**src/rtl/spongent_absorb_feeder.sv**
```systemverilog
// spongent_absorb_feeder: byte-stream front end for the Spongent Absorb stage.
// Packs message bytes into RATE_BYTES-wide blocks, applies 0x80/zero padding,
// XORs each block into the running sponge state for the Absorb permutation,
// and presents the final absorbed state to the squeeze stage.
// Optional feature: define SPONGENT_FEEDER_BITCNT_EN to add the msg_bits
// output, which counts accepted message bits.
module spongent_absorb_feeder #(
    parameter int STATE_W    = 264,
    parameter int RATE_BYTES = 2
) (
    input  logic               clk,
    input  logic               rst,
    input  logic [7:0]         msg_data,
    input  logic               msg_valid,
    input  logic               msg_last,
    input  logic               msg_empty,
    output logic               msg_ready,
    output logic [STATE_W-1:0] perm_state_in,
    output logic               perm_en,
    input  logic [STATE_W-1:0] perm_state_out,
    input  logic               perm_rdy,
    output logic [STATE_W-1:0] abs_state,
    output logic               abs_valid,
    input  logic               abs_ready
`ifdef SPONGENT_FEEDER_BITCNT_EN
    ,
    output logic [31:0]        msg_bits
`endif
);

    localparam int RATE_W = RATE_BYTES * 8;
    localparam int IDX_W  = (RATE_BYTES > 1) ? $clog2(RATE_BYTES) : 1;
    localparam logic [IDX_W-1:0] LAST_IDX = IDX_W'(RATE_BYTES - 1);
    localparam logic [RATE_W-1:0] PAD_BLOCK = RATE_W'(8'h80);

    typedef enum logic [2:0] {
        S_IDLE,
        S_FILL,
        S_PERM,
        S_PAD,
        S_DONE
    } fsm_t;

    fsm_t               fsm_q, fsm_d;
    logic [STATE_W-1:0] state_reg_q, state_reg_d;
    logic [RATE_W-1:0]  block_buf_q, block_buf_d;
    logic [IDX_W-1:0]   byte_idx_q, byte_idx_d;
    logic               final_flag_q, final_flag_d;
    logic               pad_pend_q, pad_pend_d;
`ifdef SPONGENT_FEEDER_BITCNT_EN
    logic [31:0]        bit_cnt_q, bit_cnt_d;
`endif

    // Register all feeder state; reset aborts any message in flight.
    always_ff @(posedge clk or negedge rst) begin
        if (!rst) begin
            fsm_q        <= S_IDLE;
            state_reg_q  <= '0;
            block_buf_q  <= '0;
            byte_idx_q   <= '0;
            final_flag_q <= 1'b0;
            pad_pend_q   <= 1'b0;
`ifdef SPONGENT_FEEDER_BITCNT_EN
            bit_cnt_q    <= '0;
`endif
        end else begin
            fsm_q        <= fsm_d;
            state_reg_q  <= state_reg_d;
            block_buf_q  <= block_buf_d;
            byte_idx_q   <= byte_idx_d;
            final_flag_q <= final_flag_d;
            pad_pend_q   <= pad_pend_d;
`ifdef SPONGENT_FEEDER_BITCNT_EN
            bit_cnt_q    <= bit_cnt_d;
`endif
        end
    end

    // Next-state logic: byte packing, padding decisions and permutation handoff.
    always_comb begin
        fsm_d        = fsm_q;
        state_reg_d  = state_reg_q;
        block_buf_d  = block_buf_q;
        byte_idx_d   = byte_idx_q;
        final_flag_d = final_flag_q;
        pad_pend_d   = pad_pend_q;
`ifdef SPONGENT_FEEDER_BITCNT_EN
        bit_cnt_d    = bit_cnt_q;
`endif
        case (fsm_q)
            S_IDLE: begin
                state_reg_d  = '0;
                block_buf_d  = '0;
                byte_idx_d   = '0;
                final_flag_d = 1'b0;
                pad_pend_d   = 1'b0;
`ifdef SPONGENT_FEEDER_BITCNT_EN
                bit_cnt_d    = '0;
`endif
                fsm_d        = S_FILL;
            end
            S_FILL: begin
                if (msg_valid) begin
                    if (msg_last && msg_empty && (byte_idx_q == '0)) begin
                        block_buf_d  = PAD_BLOCK;
                        final_flag_d = 1'b1;
                        byte_idx_d   = '0;
                        fsm_d        = S_PERM;
                    end else begin
                        for (int k = 0; k < RATE_BYTES; k++) begin
                            if (byte_idx_q == IDX_W'(k)) begin
                                block_buf_d[8*k +: 8] = msg_data;
                            end
                        end
`ifdef SPONGENT_FEEDER_BITCNT_EN
                        bit_cnt_d = bit_cnt_q + 32'd8;
`endif
                        if (msg_last) begin
                            byte_idx_d = '0;
                            fsm_d      = S_PERM;
                            if (byte_idx_q == LAST_IDX) begin
                                pad_pend_d = 1'b1;
                            end else begin
                                for (int k = 1; k < RATE_BYTES; k++) begin
                                    if (byte_idx_q == IDX_W'(k - 1)) begin
                                        block_buf_d[8*k +: 8] = 8'h80;
                                    end
                                end
                                final_flag_d = 1'b1;
                            end
                        end else if (byte_idx_q == LAST_IDX) begin
                            byte_idx_d   = '0;
                            final_flag_d = 1'b0;
                            fsm_d        = S_PERM;
                        end else begin
                            byte_idx_d = byte_idx_q + 1'b1;
                        end
                    end
                end
            end
            S_PERM: begin
                if (perm_rdy) begin
                    state_reg_d = perm_state_out;
                    block_buf_d = '0;
                    if (final_flag_q) begin
                        fsm_d = S_DONE;
                    end else if (pad_pend_q) begin
                        fsm_d = S_PAD;
                    end else begin
                        fsm_d = S_FILL;
                    end
                end
            end
            S_PAD: begin
                block_buf_d  = PAD_BLOCK;
                pad_pend_d   = 1'b0;
                final_flag_d = 1'b1;
                fsm_d        = S_PERM;
            end
            S_DONE: begin
                if (abs_ready) begin
                    fsm_d = S_IDLE;
                end
            end
            default: begin
                fsm_d = S_IDLE;
            end
        endcase
    end

    // Outputs are decoded straight from registered state so they drop the moment reset asserts.
    always_comb begin
        msg_ready     = (fsm_q == S_FILL);
        perm_en       = (fsm_q == S_PERM);
        abs_valid     = (fsm_q == S_DONE);
        abs_state     = state_reg_q;
        perm_state_in = state_reg_q ^ STATE_W'(block_buf_q);
`ifdef SPONGENT_FEEDER_BITCNT_EN
        msg_bits      = bit_cnt_q;
`endif
    end

endmodule
```
**config.mk**
```make
export PLATFORM = asap7
export DESIGN_NAME = spongent_absorb_feeder
export DESIGN_NICKNAME = d
export VERILOG_FILES = /design/src/rtl/spongent_absorb_feeder.sv
export SDC_FILE = /design/constraint.sdc
export NUM_CORES = 1
export LEC_CHECK = 0
export BUFFER_PORTS_ARGS = -buffer_cell BUFx2_ASAP7_75t_R
export CAP_MARGIN = 30
export CELL_PAD_IN_SITES_DETAIL_PLACEMENT = 1
export CELL_PAD_IN_SITES_GLOBAL_PLACEMENT = 1
export CORE_AREA = 1 1 26.5 26.7
export CORNER = TC
export CTS_BUF_LIST = BUFx4_ASAP7_75t_R BUFx8_ASAP7_75t_R
export DETAILED_ROUTE_END_ITERATION = 8
export DIE_AREA = 0 0 27.5 27.7
export HOLD_SLACK_MARGIN = 3.0
export PLACE_DENSITY_LB_ADDON = 0.1
export SYNTH_ARGS = -nofsm -noshare
export SYNTH_HDL_FRONTEND = slang
export SYNTH_SLANG_ARGS = --single-unit
```
**constraint.sdc**
```tcl
# times in ps, capacitances in fF
create_clock -name clk -period 740 [get_ports clk]
set_input_delay 148 -clock clk [delete_from_list [all_inputs] [get_ports clk]]
set_output_delay 148 -clock clk [all_outputs]
set_load 5 [all_outputs]
```
Word-level counts from Yosys, hierarchy flattened
Index checks and enable logic that the tools add are counted.
Storage, ports and cells
  flip-flop bits (word level): 286
  bits in latches: 0
  memory bits (writable): 0
  memory bits (read-only): 0
  output and inout port bits: 531
  logic and storage cells: 74
  memories kept: 0
Operators by class
  add/sub/neg operators: 1
  multipliers: 0
  divide/modulo/power cells: 0
  magnitude comparators: 0
  equality and inequality tests: 13
  shift-type cells: 0
  multiplexer cells: 35
  bitwise logic cells: 2
  reductions and logical operators: 16
Operators with widths (number)
  $pmux 264 s2: 1
  $mux 264: 1
  $xor 264x16->264: 1
  $pmux 16 s4: 1
  $mux 16: 3
  $mux 8: 4
  $mux 3: 7
  $pmux 3 s5: 1
  $mux 1: 13
  $reduce_and 4->1: 3
  $eq 3x2->1 const B: 2
  $ne 2x1->1 const B: 3
  $ne 2x2->1 const B: 3
  $reduce_bool 2->1: 3
  $reduce_and 5->1: 1
  $ne 4x2->1 const B: 1
  $ne 4x3->1 const B: 1
  $pmux 1 s2: 2
  $reduce_and 2->1: 2
  $reduce_bool 4->1: 1
  $eq 3x1->1 const B: 1
  $eq 3x3->1 const B: 1
  $logic_not 3->1: 1
  $ne 3x2->1 const B: 1
  other kinds (8): 9

Logic depth before layout (Yosys ltp)
  depth in word-level cells: 6
  depth in mapped cells: 6
  depth with buffers taken out: 4

Worst setup path before layout
No wires, ideal clock.
  kind: input port to flip-flop
  start point: in msg_last
  end point: reg block_buf_q[14]
  arrival: 295.6 ps
  required time: 718.9 ps
  slack: 423.3 ps
  cell stages on the path: 4
  buffers on the path: 1
  path through: BUFx3 OR5x1 NAND3x2 AO32x2
On the way
  longest elaborated chain between the ends: 5
  elaborated cells between the ends (all ways): 6
  those cells by class: 4 x mux; 2 x reduce/logical
RTL lines
  start, declared: line 15  | input logic msg_last,
  $logic_and 1x1->1 (2 in a row): line 104  | if (msg_last && msg_empty && (byte_idx_q == '0)) begin
  $mux 16 (*): line 104
  $mux 16 (*): line 103  | if (msg_valid) begin
  $pmux 16 s4 (*): line 90  | case (fsm_q)
  end signal, assigned: line 69  | block_buf_q <= block_buf_d;
  end, declared: line 46  | logic [RATE_W-1:0] block_buf_q, block_buf_d;
Mark *: on every way between the ends. The rest lies on a longest branch, timed or not. The select of a mux whose other input is x is not followed.
A chain may end at the register's enable or synchronous reset.

Worst setup path in the final report
  start point: reg fsm_q[1]
  end point: reg state_reg_q[108] (netlist: abs_state[108])
On the way
  longest elaborated chain between the ends: 3
  elaborated cells between the ends (all ways): 6
  those cells by class: 2 x eq/ne; 1 x mux; 3 x reduce/logical
RTL lines
  start, declared: line 44  | fsm_t fsm_q, fsm_d;
  start signal, assigned: line 67  | fsm_q <= fsm_d;
  $eq 3x2->1 or $logic_not 3->1 (tied branches): line 90
  $ne 2x1->1 (no line) or $reduce_bool 2->1 (tied branches)
  $reduce_and 2->1 (no line)
  end signal, assigned: line 68  | state_reg_q <= state_reg_d;
  end, declared: line 45  | logic [STATE_W-1:0] state_reg_q, state_reg_d;
Parallel ways exist; a longest one is shown, timed or not.

==> flow_metrics.env <==
export IMPL_outcome="finished, violations left"
export IMPL_violations="slew limit"
export IMPL_async_flop_share_pct=100
export IMPL_vias=15900
export IMPL_rsz0062_at_grt="false"
export IMPL_cts_root_buf="BUFx8"
export IMPL_syn_area_per_cell_sq_um=0.147
export IMPL_final_cell_mix="808 x BUFx2, 286 x DFFASRHQNx1, 286 x TIEHIx1, 285 x INVx1, 156 x AO22x2"
export IMPL_synthDistinctLibCells=37
export IMPL_cp_arrival_ps=535
export IMPL_hold_viol_final=0
export IMPL_tns_ps=0
export IMPL_coreArea_sq_um=646
export IMPL_yosys_warnings=1
export IMPL_syn_inst=1345
export IMPL_antenna_cells=0
export IMPL_final_common_cell="BUFx2"
export IMPL_yosys_most_used_dff="DFFASRHQNx1"
export IMPL_cts_buffers=38
export IMPL_postCtsSetupRepairBufs=0
export IMPL_ys_seq_elements=286
export IMPL_syn_to_final_growth_pct=33.4
export IMPL_critPathLaunch="fsm_q[1]$_DFFE_PN0P_"
export IMPL_gp_congestion=0.590
export IMPL_period_minus_slack_ps=472
export IMPL_ys_seq_area_share_pct=55.0
export IMPL_max_slew_margin_pct=-28.6
export IMPL_ant_nets=0
export IMPL_setup_worst_path_end_class="flip-flop"
export IMPL_path_class="flip-flop to flip-flop"
export IMPL_die_h_um=27.7
export IMPL_r2r_setup_slack_ps=268
export IMPL_timing_rr_start="fsm_q[1]$_DFFE_PN0P_"
export IMPL_row_count=94
export IMPL_period_share_pct=63.8
export IMPL_clock_skew_ps=4.08
export IMPL_hold_class="primary input to async pin"
export IMPL_cp_required_ps=803
export IMPL_drv_cap=0
export IMPL_cts_repair_resized=0
export IMPL_drtIter0Drc=383
export IMPL_cts_clk_slew_worst_paths_ps=16
export IMPL_synth_top_area_share_pct=55.0
export IMPL_synth_area_leaders="DFFASRHQNx1 55%, AO22x2 12%, BUFx2 11%"
export IMPL_synth_top_area_cell="DFFASRHQNx1"
export IMPL_power_leakage_uw=0.192
export IMPL_design_area_sq_um=263
export IMPL_detail_route_wl_per_cell_um=2.89
export IMPL_place_area_sq_um=253
export IMPL_grt_pass1_wl_um=9810
export IMPL_nNetsFinal=2444
export IMPL_slew_violations=62
export IMPL_finalSetupViolations=0
export IMPL_grt_overflow=0
export IMPL_grt_max_degree=136
export IMPL_cts_num_sinks=286
export IMPL_io_buffers=809
export IMPL_drt_first_pass_iters=4
export IMPL_clockBufferDepth=3
export IMPL_cts_max_level=2
export IMPL_critPathLaunchType="flip-flop"
export IMPL_grt_use_total_pct=10.5
export IMPL_post_dp_hpwl_um=5350
export IMPL_tightest_slew_ps=412
export IMPL_post_route_util_pct=40.7
export IMPL_fin_ws_ps=268
export IMPL_p_per_area_nw_per_um2=11100
export IMPL_rr_worst_depth=4
export IMPL_cp_max_fo=102
export IMPL_max_freq_ghz=2.12
export IMPL_cts_tree="done"
export IMPL_vdd_drop_max_mv=3.39
export IMPL_ios=810
export IMPL_clk_latency_ps=83
export IMPL_drc=0
export IMPL_grt_pass1_vias=14800
export IMPL_die_area_sq_um=762
export IMPL_reg2reg_to="abs_state[108]$_DFFE_PN0P_"
export IMPL_syn_area_sq_um=197
export IMPL_die_w_um=27.5
export IMPL_holdWs_ps=63.5
export IMPL_hold_buffers=0
export IMPL_drt_vias_per_instance=6.54
export IMPL_dp_slack_ps=271
export IMPL_start_util_pct=30.5
export IMPL_layout_drive_gt1_share_pct=49.7
export IMPL_drt_total_wl_um=7010
==> metrics by stage <==
stage | total power (uW) | std cells
final | 2920 | 2426
after global routing | 3030 | 2426
after CTS | 2950 | 2426
after detailed placement | 2520 | 2361
after global placement | 2510 | 2361
after floorplan | 2140 | 1630
==> how the worst max path moves through the flow <==
stage / endpoint / slack, ps / cells past startpoint
floorplan: block_buf_q[14]$_DFFE_PN0P_ / 423 / 4
global placement: abs_state[257]$_DFFE_PN0P_ / 274 / 6
detailed placement: abs_state[184]$_DFFE_PN0P_ / 271 / 6
CTS: perm_en / 269 / 3
global route: perm_en / 261 / 3
finish: abs_state[108]$_DFFE_PN0P_ / 268 / 4
==> Yosys cell counts (all sizes together), types with 2 or more instances <==
master     number
OA21            3
AND2            3
INV           288
BUF           323
AO21          102
AO32            3
XOR2           16
OA211           2
NAND3           2
AO22          182
AND4           12
OR2             3
OR4             3
NAND2           8
DFFASRHQN     286
OR3             5
AND3           96
==> sequential cells by signal (all words and copies together), names as in the netlist <==
register	flops
byte_idx_q	1
final_flag_q	1
abs_state	264
fsm_q	3
pad_pend_q	1
block_buf_q	16
==> routing by layer <==
| metal | up-vias | track usage [%] | routed length, um |
|---|---|---|---|
| M7 | - | 0 | 0 |
| M4 | 526 | 6.61 | 949 |
| M6 | 0 | 0 | 0 |
| M5 | 6 | 5.96 | 713 |
| M1 | 5427 | - | - |
| M2 | 8598 | 22.1 | 2480 |
| M3 | 1304 | 18.2 | 2860 |
==> worst max-delay path, stage by stage, from the launching register on <==
cell and delay, ps:
DFFASRHQNx1 98, INVx3 62, AO21x2 96, BUFx6f 56
AO22x2 59
==> final cells by class <==
type / instances / area, sq um
fill: 4161 / 383
sequential: 286 / 108
timing repair buffer: 818 / 60.3
multi-input combinational: 447 / 51.9
inverter: 288 / 12.7
tie: 286 / 12.5
clock buffer: 61 / 10.0
tap: 236 / 6.88
clock inverter: 4 / 0.248
==> kinds of logic after synthesis <==
kind of cell           Yosys count  share of synthesized area, %
XOR/XNOR                        16                          1.30
flip-flops                     286                          55.0
other                            1                        0.0222
buffers and inverters          611                          18.7
AO/OA/AOI/OAI                  297                          18.7
AND/OR/NAND/NOR                134                          6.29
==> where the power goes <==
| group | switching, uW | internal [uW] |
|---|---|---|
| Sequential | 71.2 | 648 |
| Clock | 170 | 259 |
| Combinational | 1180 | 589 |
| Total | 1420 | 1500 |
No activity file was read; power rests on OpenSTA's default activity.
